--- config.mk ---
export PLATFORM = ihp-sg13g2
export DESIGN_NAME = wb_uart_msg_sequencer_flat
export DESIGN_NICKNAME = d
export VERILOG_FILES = /design/src/rtl/wb_uart_msg_sequencer_if.sv /design/src/rtl/wb_uart_msg_sequencer.sv /design/src/flat_wrapper.sv
export SDC_FILE = /design/constraint.sdc
export NUM_CORES = 1
export LEC_CHECK = 0
export ABC_AREA = 1
export BUFFER_PORTS_ARGS = -buffer_cell sg13g2_buf_2
export CORE_ASPECT_RATIO = 1.2
export CORE_MARGIN = 20
export CORE_UTILIZATION = 39
export CTS_CLUSTER_DIAMETER = 50
export DETAILED_ROUTE_END_ITERATION = 6
export PLACE_DENSITY = 0.71
export RECOVER_POWER = 25
export SYNTH_ARGS = -nofsm -noshare
export SYNTH_HDL_FRONTEND = slang
export SYNTH_SLANG_ARGS = --single-unit
--- constraint.sdc ---
create_clock -name clk_i -period 1.69 [get_ports clk_i]
set_input_delay 0.169 -clock clk_i [delete_from_list [all_inputs] [get_ports clk_i]]
set_output_delay 0.169 -clock clk_i [all_outputs]
set_load 0.01 [all_outputs]
--- src/rtl/wb_uart_msg_sequencer_if.sv ---
`default_nettype none
// ---------------------------------------------------------------------------
// Module      : wb_uart_msg_sequencer_if
// Description : Wishbone bus bundle between the message sequencer (master)
//               and the UART register block (slave).
// Revision    : 1.0 - initial release
// ---------------------------------------------------------------------------
interface wb_uart_msg_sequencer_if;
  logic [31:0] addr_o;
  logic [31:0] dat_o;
  logic [31:0] dat_i;
  logic        we_o;
  logic [3:0]  sel_o;
  logic        cyc_o;
  logic        stb_o;
  logic        lock_o;
  logic        ack_i;
  logic        err_i;
  logic        rty_i;
  logic        tagn_i;
  logic        tagn_o;

  modport master (
    output addr_o, dat_o, we_o, sel_o, cyc_o, stb_o, lock_o, tagn_o,
    input  dat_i, ack_i, err_i, rty_i, tagn_i
  );

  modport slave (
    input  addr_o, dat_o, we_o, sel_o, cyc_o, stb_o, lock_o, tagn_o,
    output dat_i, ack_i, err_i, rty_i, tagn_i
  );
endinterface
`default_nettype wire

--- src/rtl/wb_uart_msg_sequencer.sv ---
`default_nettype none
// ---------------------------------------------------------------------------
// Module      : wb_uart_msg_sequencer
// Description : Wishbone master that programs the UART baud rate once and
//               then sends an N-character message byte by byte (load TX,
//               start, poll done flag, clear flag), with retry on err/rty/
//               ack timeout, poll timeout, and optional delayed repeat.
// Revision    : 1.0 - initial release
// ---------------------------------------------------------------------------
module wb_uart_msg_sequencer #(
  parameter int unsigned MSG_LEN      = 3,
  parameter logic [31:0] BAUD_WORD    = 32'h4000_0000,
  parameter int unsigned DELAY_CYCLES = 500000,
  parameter int unsigned POLL_TIMEOUT = 1024,
  parameter int unsigned ACK_TIMEOUT  = 255,
  parameter int unsigned MAX_RETRY    = 3
) (
  input  wire logic                 clk_i,
  input  wire logic                 rst_i,
  input  wire logic                 start_i,
  input  wire logic                 repeat_i,
  input  wire logic [8*MSG_LEN-1:0] msg_i,
  wb_uart_msg_sequencer_if.master   wb,
  output logic                      busy_o,
  output logic                      done_o,
  output logic                      error_o,
  output logic [3:0]                char_idx_o,
  output logic [9:0]                out_led
);

  localparam int unsigned c_ack_w   = (ACK_TIMEOUT  > 1) ? $clog2(ACK_TIMEOUT)  : 1;
  localparam int unsigned c_poll_w  = (POLL_TIMEOUT > 1) ? $clog2(POLL_TIMEOUT) : 1;
  localparam int unsigned c_delay_w = (DELAY_CYCLES > 1) ? $clog2(DELAY_CYCLES) : 1;
  localparam int unsigned c_retry_w = (MAX_RETRY    > 0) ? $clog2(MAX_RETRY + 1) : 1;

  localparam logic [31:0] c_reg_ctrl   = 32'h3;
  localparam logic [31:0] c_reg_baud   = 32'h4;
  localparam logic [31:0] c_reg_status = 32'h5;
  localparam logic [31:0] c_reg_tx     = 32'h7;

  typedef enum logic [2:0] {
    S_IDLE     = 3'd0,
    S_CFG_BAUD = 3'd1,
    S_LOAD_TX  = 3'd2,
    S_START_TX = 3'd3,
    S_POLL     = 3'd4,
    S_CLEAR    = 3'd5,
    S_DELAY    = 3'd6,
    S_ERROR    = 3'd7
  } state_t;

  state_t                 r_state;
  logic                   r_cyc;
  logic                   r_stb;
  logic                   r_we;
  logic [31:0]            r_addr;
  logic [31:0]            r_dat;
  logic                   r_done;
  logic [3:0]             r_char_idx;
  logic [9:0]             r_led;
  logic [c_ack_w-1:0]     r_ack_cnt;
  logic [c_poll_w-1:0]    r_poll_cnt;
  logic [c_delay_w-1:0]   r_delay_cnt;
  logic [c_retry_w-1:0]   r_retry_cnt;

  logic [7:0]             w_byte;
  logic [31:0]            w_addr;
  logic [31:0]            w_dat;
  logic                   w_we;
  logic                   w_ack_to;
  logic                   w_fail;

  // Byte currently addressed by char_idx; byte 0 sits in the low bits.
  assign w_byte = 8'(msg_i >> {r_char_idx, 3'b000});

  // An attempt fails on err or rty (both beat a simultaneous ack), or when
  // the last allowed wait cycle passes without any termination.
  assign w_ack_to = (r_ack_cnt == c_ack_w'(ACK_TIMEOUT - 1));
  assign w_fail   = wb.err_i | wb.rty_i | (~wb.ack_i & w_ack_to);

  // Register-access description of the transaction owned by each bus state.
  always_comb begin
    w_addr = '0;
    w_dat  = '0;
    w_we   = 1'b0;
    case (r_state)
      S_CFG_BAUD: begin w_addr = c_reg_baud;   w_dat = BAUD_WORD;        w_we = 1'b1; end
      S_LOAD_TX:  begin w_addr = c_reg_tx;     w_dat = {24'b0, w_byte};  w_we = 1'b1; end
      S_START_TX: begin w_addr = c_reg_ctrl;   w_dat = 32'h0000_0080;    w_we = 1'b1; end
      S_POLL:     begin w_addr = c_reg_status; w_dat = '0;               w_we = 1'b0; end
      S_CLEAR:    begin w_addr = c_reg_status; w_dat = '0;               w_we = 1'b1; end
      default:    ;
    endcase
  end

  // Sequencer: each bus state idles one cycle with cyc low, issues its
  // transaction, then holds it until a termination or ack timeout.
  always_ff @(posedge clk_i or posedge rst_i) begin
    if (rst_i) begin
      r_state     <= S_IDLE;
      r_cyc       <= 1'b0;
      r_stb       <= 1'b0;
      r_we        <= 1'b0;
      r_addr      <= '0;
      r_dat       <= '0;
      r_done      <= 1'b0;
      r_char_idx  <= '0;
      r_led       <= '0;
      r_ack_cnt   <= '0;
      r_poll_cnt  <= '0;
      r_delay_cnt <= '0;
      r_retry_cnt <= '0;
    end else begin
      r_done <= 1'b0;
      case (r_state)
        S_IDLE: begin
          if (start_i) begin
            r_state    <= S_CFG_BAUD;
            r_char_idx <= '0;
          end
        end
        S_CFG_BAUD, S_LOAD_TX, S_START_TX, S_POLL, S_CLEAR: begin
          if (!r_cyc) begin
            r_cyc     <= 1'b1;
            r_stb     <= 1'b1;
            r_addr    <= w_addr;
            r_dat     <= w_dat;
            r_we      <= w_we;
            r_ack_cnt <= '0;
          end else if (w_fail) begin
            r_cyc <= 1'b0;
            r_stb <= 1'b0;
            if (r_retry_cnt == c_retry_w'(MAX_RETRY)) begin
              r_state <= S_ERROR;
            end else begin
              r_retry_cnt <= r_retry_cnt + 1'b1;
            end
          end else if (wb.ack_i) begin
            r_cyc       <= 1'b0;
            r_stb       <= 1'b0;
            r_retry_cnt <= '0;
            case (r_state)
              S_CFG_BAUD: r_state <= S_LOAD_TX;
              S_LOAD_TX: begin
                r_led   <= {2'b00, r_dat[7:0]};
                r_state <= S_START_TX;
              end
              S_START_TX: begin
                r_poll_cnt <= '0;
                r_state    <= S_POLL;
              end
              S_POLL: begin
                if (wb.dat_i[5]) begin
                  r_state <= S_CLEAR;
                end else if (r_poll_cnt == c_poll_w'(POLL_TIMEOUT - 1)) begin
                  r_state <= S_ERROR;
                end else begin
                  r_poll_cnt <= r_poll_cnt + 1'b1;
                end
              end
              S_CLEAR: begin
                if (r_char_idx != 4'(MSG_LEN - 1)) begin
                  r_char_idx <= r_char_idx + 1'b1;
                  r_state    <= S_LOAD_TX;
                end else begin
                  r_done      <= 1'b1;
                  r_char_idx  <= '0;
                  r_delay_cnt <= '0;
                  r_state     <= repeat_i ? S_DELAY : S_IDLE;
                end
              end
              default: ;
            endcase
          end else begin
            r_ack_cnt <= r_ack_cnt + 1'b1;
          end
        end
        S_DELAY: begin
          if (r_delay_cnt == c_delay_w'(DELAY_CYCLES - 1)) begin
            r_delay_cnt <= '0;
            r_state     <= repeat_i ? S_LOAD_TX : S_IDLE;
          end else begin
            r_delay_cnt <= r_delay_cnt + 1'b1;
          end
        end
        S_ERROR: ;
        default: r_state <= S_IDLE;
      endcase
    end
  end

  assign wb.cyc_o  = r_cyc;
  assign wb.stb_o  = r_stb;
  assign wb.we_o   = r_we;
  assign wb.addr_o = r_addr;
  assign wb.dat_o  = r_dat;
  assign wb.sel_o  = 4'hF;
  assign wb.lock_o = 1'b0;
  assign wb.tagn_o = 1'b0;

  assign busy_o     = (r_state != S_IDLE) && (r_state != S_ERROR);
  assign error_o    = (r_state == S_ERROR);
  assign done_o     = r_done;
  assign char_idx_o = r_char_idx;
  assign out_led    = r_led;

endmodule
`default_nettype wire
--- src/flat_wrapper.sv ---
// flat-port wrapper written by rule: the top's interface ports become plain ports
module wb_uart_msg_sequencer_flat 
#(
  parameter int unsigned MSG_LEN      = 3,
  parameter logic [31:0] BAUD_WORD    = 32'h4000_0000,
  parameter int unsigned DELAY_CYCLES = 500000,
  parameter int unsigned POLL_TIMEOUT = 1024,
  parameter int unsigned ACK_TIMEOUT  = 255,
  parameter int unsigned MAX_RETRY    = 3
)
  (clk_i, rst_i, start_i, repeat_i, msg_i, busy_o, done_o, error_o, char_idx_o, out_led, wb_addr_o, wb_dat_o, wb_we_o, wb_sel_o, wb_cyc_o, wb_stb_o, wb_lock_o, wb_tagn_o, wb_dat_i, wb_ack_i, wb_err_i, wb_rty_i, wb_tagn_i);
  wb_uart_msg_sequencer_if wb_i ();
  input  wire logic clk_i;
  input  wire logic rst_i;
  input  wire logic start_i;
  input  wire logic repeat_i;
  input  wire logic [8*MSG_LEN-1:0] msg_i;
  output logic busy_o;
  output logic done_o;
  output logic error_o;
  output logic [3:0] char_idx_o;
  output logic [9:0] out_led;
  output wire logic [$bits(wb_i.addr_o)-1:0] wb_addr_o;
  output wire logic [$bits(wb_i.dat_o)-1:0] wb_dat_o;
  output wire logic [$bits(wb_i.we_o)-1:0] wb_we_o;
  output wire logic [$bits(wb_i.sel_o)-1:0] wb_sel_o;
  output wire logic [$bits(wb_i.cyc_o)-1:0] wb_cyc_o;
  output wire logic [$bits(wb_i.stb_o)-1:0] wb_stb_o;
  output wire logic [$bits(wb_i.lock_o)-1:0] wb_lock_o;
  output wire logic [$bits(wb_i.tagn_o)-1:0] wb_tagn_o;
  input wire logic [$bits(wb_i.dat_i)-1:0] wb_dat_i;
  input wire logic [$bits(wb_i.ack_i)-1:0] wb_ack_i;
  input wire logic [$bits(wb_i.err_i)-1:0] wb_err_i;
  input wire logic [$bits(wb_i.rty_i)-1:0] wb_rty_i;
  input wire logic [$bits(wb_i.tagn_i)-1:0] wb_tagn_i;
  assign wb_addr_o = wb_i.addr_o;
  assign wb_dat_o = wb_i.dat_o;
  assign wb_we_o = wb_i.we_o;
  assign wb_sel_o = wb_i.sel_o;
  assign wb_cyc_o = wb_i.cyc_o;
  assign wb_stb_o = wb_i.stb_o;
  assign wb_lock_o = wb_i.lock_o;
  assign wb_tagn_o = wb_i.tagn_o;
  assign wb_i.dat_i = wb_dat_i;
  assign wb_i.ack_i = wb_ack_i;
  assign wb_i.err_i = wb_err_i;
  assign wb_i.rty_i = wb_rty_i;
  assign wb_i.tagn_i = wb_tagn_i;
  wb_uart_msg_sequencer #(.MSG_LEN(MSG_LEN), .BAUD_WORD(BAUD_WORD), .DELAY_CYCLES(DELAY_CYCLES), .POLL_TIMEOUT(POLL_TIMEOUT), .ACK_TIMEOUT(ACK_TIMEOUT), .MAX_RETRY(MAX_RETRY)) u_core (.clk_i(clk_i), .rst_i(rst_i), .start_i(start_i), .repeat_i(repeat_i), .msg_i(msg_i), .wb(wb_i), .busy_o(busy_o), .done_o(done_o), .error_o(error_o), .char_idx_o(char_idx_o), .out_led(out_led));
endmodule
# After elaboration in Yosys (flattened, before gate mapping)

Index checks and enable logic that the tools add are counted.

Bitwise logic cells: 6
Shift operators: 1
Add/sub/neg operators: 5
$mul: 0
Div/mod/pow operators: 0
Equal/unequal tests: 30
Order comparisons: 0
Muxes and demuxes: 51
Reduce and logical (&&, ||, !) cells: 20

Operators with widths:

| kind                  | count |
|---|---|
| $mux 19               | 6 |
| $pmux 31 s3           | 1 |
| $pmux 19 s2           | 1 |
| $mux 3                | 10 |
| $mux 4                | 6 |
| $mux 8                | 3 |
| $shr 24x7->8          | 1 |
| $mux 10               | 2 |
| $pmux 10 s2           | 1 |
| $add 19x1->19 const B | 1 |
| $eq 19x19->1 const B  | 1 |
| $ne 2x2->1 const B    | 9 |
| $pmux 3 s5            | 1 |
| $mux 1                | 13 |
| $eq 3x3->1 const B    | 4 |
| $pmux 3 s4            | 1 |
| $reduce_and 6->1      | 2 |
| $add 10x1->10 const B | 1 |
| $eq 10x10->1 const B  | 1 |
| $ne 3x3->1 const B    | 3 |
| $pmux 3 s3            | 1 |
| $add 8x1->8 const B   | 1 |
| $eq 8x8->1 const B    | 1 |
| $mux 2                | 4 |
| other kinds (27)      | 38 |

Memory bits (read-only): 0
Output and inout bits: 90
Register bits: 122
Bits in latches: 0
Logic and storage cells: 126
Input bits: 64
Memories kept: 0
Memory bits (writable): 0

# Logic depth before layout (Yosys ltp)

Gate-level depths: netlist of run 1.

Word-level depth: 8
Mapped depth: 15

# Least setup slack after synthesis of run 1

Ideal clock, no wire load.

Path kind: flip-flop to flip-flop
Start point: register u_core.r_poll_cnt[1]
End point: register u_core.r_poll_cnt[7]
Library setup time: 0.121 ns
Arrival time: 1.160 ns
Cell stages (with the launch flop): 13
Buffers on the path: 1
Setup slack: 0.409 ns
Cells stage by stage: dfrbpq_1 nand3_1 nor2_2 nand2_2 nor2b_2 nand2_2 nor2b_2 nand3_1 nand2_1 nand2_2 buf_8 o21ai_1 nor2b_1

Longest elaborated chain between the ends: 4
Elaborated cells on any way between the ends: 7
Classes of those cells: 1 x add/sub; 2 x eq/ne; 3 x mux; 1 x reduce/logical

RTL lines:

| what                   | line                         | source |
|---|---|---|
| from (decl)            | wb_uart_msg_sequencer.sv:62  | `logic [c_poll_w-1:0] r_poll_cnt;` |
| from (signal assigned) | wb_uart_msg_sequencer.sv:158 | `r_poll_cnt <= r_poll_cnt + 1'b1;` |
| $add 10x1->10          | wb_uart_msg_sequencer.sv:158 |  |
| $mux 10                | wb_uart_msg_sequencer.sv:155 | `end else if (r_poll_cnt == c_poll_w'(POLL_TIMEOUT - 1)) begin` |
| $mux 10                | wb_uart_msg_sequencer.sv:153 | `if (wb.dat_i[5]) begin` |
| $pmux 10 s2            | wb_uart_msg_sequencer.sv:142 | `case (r_state)` |

Parallel ways exist; a longest one is shown, timed or not. The select of a mux whose other input is x is not followed.
A chain may end at the register's enable or synchronous reset.

# Final worst setup path of run 1

Start point: register u_core.r_poll_cnt[1]
End point: register u_core.r_poll_cnt[5]

The elaborated chain is that of the path after synthesis.

==> flow_metrics.tcl, run 1 <==
set metrics [dict create \
    timing.max_cap.violations 0 \
    cts_sinks 70 \
    final.min_clock_period_ns 1.56 \
    violations "max-fanout violations" \
    cts-root-buf "buf_8" \
    grt_pass1_wl_mm 23.3 \
    postRouteAntennaNets 0 \
    dr.first_iter.drc_count 226 \
    worst_slew_margin_rel 0.895 \
    r2r_setup_slack_ns 0.13 \
    run_status "finished, violations left" \
    tightest_slew_ns 0.264 \
    route.vias.total 3611 \
    max_freq_mhz 642 \
    powerDensity_mw_per_mm2 752 \
    required_ns 1.86 \
    regArea_mm2 0.00343 \
    netlist_instances 526 \
    hold_path.startpoint "msg_i[23]" \
    synth.top_cells.by_count "dfrbpq_1, inv_1, buf_1, nand2_1, nor2_1" \
    htreeDepth 4 \
    die-area_mm2 0.0309 \
    final_max_slew_viol_count 0 \
    grt_antenna_before_repair 0 \
    final_hold_viol_count 0 \
    tritoncts "done" \
    regToRegEndpoint "u_core.r_poll_cnt[5]$_DFFE_PP0P_" \
    arrival_ns 1.73 \
    antenna-diode-count 0 \
    pin_count 154 \
    synth_area_leaders "dfrbpq_1, buf_1, nand2_1, o21ai_1, nor2_1" \
    area_of_the_core_mm2 0.0177 \
    drv_fanout 1 \
    yosys_register_bits 70 \
    vertical_extent_of_the_die_um 189 \
    worst_path_cell_trace "nand3_1, nor2_2, nand2_2, nor2b_2, nand2_2, nor2b_2, nand3_1, nand2_1, nand2_2, buf_2, o21ai_1, nor2b_1" \
    leading_cell_type_by_number_of_instances_after_synthesis "dfrbpq_1" \
    hold_path_class "in2reg" \
    crit_path_max_fanout 7 \
    ir_worst_vdd_v 0.0109 \
    port_buffers 61 \
    grt_pass1_vias 3695 \
    clkLatencyLatePin_ns 0.30 \
    worst_path_largest_cell_delay_ns 0.22 \
    worst_path_slowest_cell "dfrbpq_1" \
    rows 38 \
    dp_slack_ns 0.0960 \
    multi_input_comb_area_mm2 0.00282 \
    start_util 0.406 \
    postPlaceCellArea_mm2 0.00791 \
    route.detailed.drc 0 \
    dr.pass1.iters 4 \
    r2r_cells 12 \
    grt_overflow 0 \
    place.gp.congestion 0.552 \
    synth_cell_types 29 \
    num-nets-final 699 \
    detailed_place_hpwl_mm 11.8 \
    synthesis.area_mm2 0.00719 \
    grt_max_degree 17 \
    r2r-start "u_core.r_poll_cnt[1]$_DFFE_PP0P_" \
    grt_use_total 0.0653 \
    layout-drive-gt1-share 0.163 \
    timing.final.setup_violations 0 \
    critical_path.endpoint_type "flip-flop" \
    num_tap_cells 0 \
    min_delay_path_depth 3 \
    avgSynthCellArea_um2 13.7 \
    start_kind "flip-flop" \
    yosysWarningCount 1 \
    fillerInstances 1023 \
    p_leak_nw 614 \
    route.detailed.wl_per_inst_um 22.9 \
    postSynth.topFlopCell "dfrbpq_1" \
    seq_area_frac_synth 0.477 \
    drt-vias-per-instance 5.62 \
    numCtsBuffers 17 \
    finalClockSkew_ns 0.00906 \
    min_delay_worst_endpoint "u_core.wb.dat_o[7]$_DFFE_PP0P_" \
    area_delta_synth_final_pct 21.8 \
    routed_wire_length_mm 14.7 \
    synth_largest_area_cell "dfrbpq_1" \
    chipWidth_um 164 \
    startpoint_to_endpoint_class_of_the_critical_path "reg2reg" \
    cell_repeated_most_along_the_worst_path "nand2_2" \
    cts.path.max_buffers 2 \
    min_period_over_period 0.922 \
    synth_largest_type_area_fraction 0.477 \
    clk_pin_slew_ns 0.03 \
    fin_area_mm2 0.00875 \
    layout_setup_ws_ns 0.132 \
]
-- layout make-up --
class                           count  area share
Sequential cell                    70       0.392
Clock inverter                     10     0.00622
Timing Repair Buffer               99      0.0970
Tie cell                           60      0.0498
Clock buffer                       17      0.0856
Multi-Input combinational cell    313       0.322
Inverter                           74      0.0475
-- where the power goes --
group,switching (mW),internal [mW]
sequential,0.180,2.81
clock,0.575,1.43
combinational,1.01,0.571
total,1.76,4.81
-- worst max-delay path by stage --
stage,start,to,slack [ns],cells past startpoint
2_1_floorplan,rst_i,u_core.char_idx_o[0]$_DFFE_PP0P_,0.09,1
3_3_place_gp,u_core.r_poll_cnt[1]$_DFFE_PP0P_,u_core.r_poll_cnt[5]$_DFFE_PP0P_,0.19,12
3_5_place_dp,u_core.r_poll_cnt[1]$_DFFE_PP0P_,u_core.r_poll_cnt[5]$_DFFE_PP0P_,0.1,12
4_1_cts,u_core.r_poll_cnt[1]$_DFFE_PP0P_,u_core.r_poll_cnt[5]$_DFFE_PP0P_,0.07,12
5_1_grt,u_core.r_poll_cnt[1]$_DFFE_PP0P_,u_core.r_poll_cnt[7]$_DFFE_PP0P_,-0.002,12
6_report,u_core.r_poll_cnt[1]$_DFFE_PP0P_,u_core.r_poll_cnt[5]$_DFFE_PP0P_,0.13,12
-- critical path, delay by kind of cell, from the launching register on --
family / cells / cell delay [ns]
compound gates: 1 / 0.05
flops: 1 / 0.22
buf+inv: 1 / 0.13
simple gates: 10 / 1.03
-- through the flow --
stage,hold slack (ns),power (mW),setup TNS [ns],cells,util
floorplan,0.261,4.03,0,584,-
global placement,0.270,4.49,0,612,0.446
detailed placement,0.283,4.55,0,612,0.446
CTS,0.0971,6.59,0,639,0.492
global route,0.126,6.92,-0.00224,643,0.494
finish,0.120,6.58,0,643,0.494
-- repair_timing --
action,in CTS,in global routing
setup buffers,0,4
hold buffers,0,0
gates resized for setup,0,1
endpoints found under the setup margin,0,6
-- per-layer routing --
metal	vias up	wire length [um]	GRT usage
Metal1	1861	-	-
Metal3	88	7110	0.111
Metal5	-	0	0
Metal4	0	406	0
Metal2	1662	7220	0.155
-- cells in the final DEF, fill, tap and decap left out, types with 5 or more instances in the layout --
cell type and count:
inv_1 77, dfrbpq_1 70, buf_2 63, nand2_1 60, tielo 56, nor2_1 51, o21ai_1 46, buf_1 35
nand3_1 34, a21oi_1 27, nor3_1 21, nand2b_1 19, buf_16 16, a21o_1 9, inv_2 7, nor2_2 6
nand2_2 5, nor2b_1 5, mux2_1 5, nand3b_1 5
-- flip-flops by register name, summed over array words and instances (netlist names) --
register / count
u_core.r_delay_cnt: 19
u_core.r_poll_cnt: 10
u_core.wb.dat_o: 9
u_core.out_led: 8
u_core.r_ack_cnt: 8
u_core.char_idx_o: 4
u_core.r_state: 3
u_core.wb.addr_o: 3
u_core.r_retry_cnt: 2
u_core.done_o: 1
u_core.wb.cyc_o: 1
u_core.wb.stb_o: 1
u_core.wb.we_o: 1
-- logic make-up after synthesis --
logic type,count (synthesis),share of synthesized area
and+or+nand+nor,220,0.261
buffers and inverters,141,0.129
AOI/OAI and AO/OA,86,0.114
DFF,70,0.477
muxes,5,0.0126
xor gates and xnor gates,2,0.00404
other,2,0.00202
(Power assumes the default switching activity.)
==> run 2, diff against run 1 <==
--- a/config.mk
+++ b/config.mk
@@ -5,14 +5,13 @@
 export SDC_FILE = /design/constraint.sdc
 export NUM_CORES = 1
 export LEC_CHECK = 0
-export ABC_AREA = 1
 export BUFFER_PORTS_ARGS = -buffer_cell sg13g2_buf_2
 export CORE_ASPECT_RATIO = 1.2
 export CORE_MARGIN = 20
 export CORE_UTILIZATION = 39
 export CTS_CLUSTER_DIAMETER = 50
 export DETAILED_ROUTE_END_ITERATION = 6
-export PLACE_DENSITY = 0.71
+export PLACE_DENSITY = 0.7
 export RECOVER_POWER = 25
 export SYNTH_ARGS = -nofsm -noshare
 export SYNTH_HDL_FRONTEND = slang
==> run 2 against run 1 <==
Compared with the run above: the run still ends with max-fanout violations unresolved; combinational power decreased by 9%; critical path depth decreased by 6; highest routed layer unchanged; area after synthesis increased by 4.5%; global-route usage increased by 0.15 points; cell count decreased by 6.4%; synthesized cell count decreased by 3.2%; largest cell class unchanged; largest power group unchanged; design area increased by 1.1%; via count about the same; register-to-register slack about the same; sequential power about the same.
==> flow_metrics.tcl, run 2 <==
set metrics [dict create \
    leading_cell_type_by_number_of_instances_after_synthesis "buf_1" \
    startpoint_to_endpoint_class_of_the_critical_path "reg2reg" \
    grt_max_degree 17 \
    dr.first_iter.drc_count 158 \
    postSynth.topFlopCell "dfrbpq_1" \
    detailed_place_hpwl_mm 12.5 \
    avgSynthCellArea_um2 14.8 \
    dp_slack_ns 0.174 \
    postRouteAntennaNets 0 \
    seqPwrFrac 0.464 \
    yosys_register_bits 70 \
    arrival_ns 1.73 \
    clk_pin_slew_ns 0.03 \
    die-area_mm2 0.0320 \
    cts-root-buf "buf_8" \
    grt_pass1_vias 3626 \
    synth_cell_types 35 \
    netlist_instances 509 \
    synth_area_leaders "dfrbpq_1, o21ai_1, buf_1, mux2_1, nor2_1" \
    cts_hold_buffers 0 \
    worst_path_largest_cell_delay_ns 0.28 \
    cell_internal_pwr_mw 4.75 \
    fin_tns_setup_ns 0 \
    cts.path.max_buffers 2 \
    route.detailed.wl_per_inst_um 26.3 \
    place.gp.congestion 0.657 \
    power.combinational.fraction 0.224 \
    clkLatencyLatePin_ns 0.29 \
    postCtsSetupRepairBufs 0 \
    grt_overflow 0 \
    ir_worst_vdd_v 0.0142 \
    rows 39 \
    layout-drive-gt1-share 0.141 \
    layout_setup_ws_ns 0.128 \
    num_tap_cells 0 \
    numCtsBuffers 17 \
    vertical_extent_of_the_die_um 192 \
    mostFrequentLayoutCells "dfrbpq_1, o21ai_1, buf_2" \
    cts_sinks 70 \
    grt_setup_unrepaired "no" \
    p_leak_nw 660 \
    multi_input_comb_area_mm2 0.00324 \
    required_ns 1.86 \
    p_sw_mw 1.70 \
    start_kind "flip-flop" \
    yosysWarningCount 1 \
    grt_use_total 0.0669 \
    start_util 0.404 \
    synthesis.area_mm2 0.00752 \
    num-nets-final 658 \
    pin_count 154 \
    final.min_clock_period_ns 1.56 \
    clock_power_share 0.313 \
    run_status "finished, violations left" \
    chipWidth_um 167 \
    grt_antenna_before_repair 0 \
    tightest_slew_ns 0.442 \
    port_buffers 61 \
    drt-vias-per-instance 6.00 \
    area_delta_synth_final_pct 17.8 \
    post-place-cells 575 \
    drv_fanout 1 \
    postPlaceCellArea_mm2 0.00806 \
    synth_largest_area_cell "dfrbpq_1" \
    max_freq_mhz 640 \
    crit_path_max_fanout 7 \
    dr.pass1.iters 4 \
    fillerInstances 1097 \
    min_period_over_period 0.924 \
    area_of_the_core_mm2 0.0186 \
    tritoncts "done" \
    critical_path.endpoint_type "flip-flop" \
    worst_slew_margin_rel 0.824 \
    cts_resized 0 \
    synth.top_cells.by_count "buf_1, dfrbpq_1, o21ai_1, nor2_1, nand2_1" \
    routed_wire_length_mm 15.8 \
    grt_pass1_wl_mm 24.3 \
    htreeDepth 4 \
    route.vias.total 3609 \
    fin_area_mm2 0.00885 \
    antenna-diode-count 0 \
    timing.max_cap.violations 0 \
    final_common_cell "dfrbpq_1" \
    powerDensity_mw_per_mm2 728 \
    fin_hold_ws_ns 0.108 \
    seq_area_frac_synth 0.456 \
    swShare 0.264 \
    largest-register "u_core.r_delay_cnt" \
    route.detailed.drc 0 \
    final_hold_viol_count 0 \
    hold_path_class "in2reg" \
    finalClockSkew_ns 0.00677 \
    finalNonFillerCells 602 \
    worst_path_slowest_cell "a221oi_1" \
    largest_register_ffs 19 \
    timing.final.setup_violations 0 \
    regArea_mm2 0.00343 \
    worst_path_cell_trace "and4_1, and2_2, nand4_1, a221oi_1, and2_1, mux2_1" \
    synth_largest_type_area_fraction 0.456 \
    final_max_slew_viol_count 0 \
    violations "max-fanout violations" \
]
[run 2: routing by layer]
| layer | wire length, um | part of all wire | vias up | GRT usage |
|---|---|---|---|---|
| Metal4 | 484 | 0.031 | 0 | 0.00215 |
| Metal2 | 8110 | 0.51 | 1652 | 0.167 |
| Metal3 | 7230 | 0.46 | 91 | 0.106 |
| Metal1 | - | - | 1866 | - |
| Metal5 | 0 | 0 | - | 0 |
[run 2: power groups by stage]
stage | clock (mW) | sequential [mW] | combinational, mW
final | 2.02 | 2.99 | 1.44
after global routing | 2.11 | 3.03 | 1.61
after CTS | 2.05 | 2.99 | 1.44
after detailed placement | 0 | 3.01 | 1.42
after global placement | 0 | 2.99 | 1.39
after floorplan | 0 | 2.95 | 1.07
[run 2: layout make-up]
type | instances | area share
Tie cell | 60 | 0.0492
Sequential cell | 70 | 0.387
Clock inverter | 10 | 0.00615
Timing Repair Buffer | 97 | 0.0920
Multi-Input combinational cell | 324 | 0.366
Clock buffer | 17 | 0.0846
Inverter | 24 | 0.0148
[run 2: worst paths after layout]
check                                               endpoint  cells after the start  slack [ns]                         startpoint
setup / recovery               u_core.r_state[1]$_DFFE_PP0P_                      6        0.13  u_core.r_delay_cnt[0]$_DFFE_PP0P_
min in group asynchronous  u_core.r_delay_cnt[0]$_DFFE_PP0P_                      2        0.26                              rst_i
setup reg to reg               u_core.r_state[1]$_DFFE_PP0P_                      6        0.13  u_core.r_delay_cnt[0]$_DFFE_PP0P_
hold / removal                u_core.wb.dat_o[2]$_DFFE_PP0P_                      3        0.11                          msg_i[10]
max in group asynchronous  u_core.r_retry_cnt[0]$_DFFE_PP0P_                      4        0.93                              rst_i
hold reg to reg             u_core.r_poll_cnt[4]$_DFFE_PP0P_                      2        0.29   u_core.r_poll_cnt[4]$_DFFE_PP0P_
[run 2: kinds of logic after synthesis]
kind of cell	count (synthesis)	synth area share
simple gates	170	0.205
flops	70	0.456
buf+inv	113	0.111
other cells	2	0.00193
xor+xnor	5	0.00966
mux	23	0.0555
compound gates	126	0.161
[run 2: stage by stage]
stage	utilization	power, mW
2_1_floorplan	-	4.02
3_3_place_gp	0.433	4.37
3_5_place_dp	0.433	4.43
4_1_cts	0.476	6.47
5_1_grt	0.476	6.76
6_report	0.476	6.45
[run 2: worst max-delay path: cells and delay by family, from the launching register on]
| family | cells | cell delay, ns |
|---|---|---|
| flip-flops | 1 | 0.24 |
| multiplexers | 1 | 0.17 |
| AO/OA/AOI/OAI | 1 | 0.28 |
| AND/OR/NAND/NOR | 4 | 0.75 |
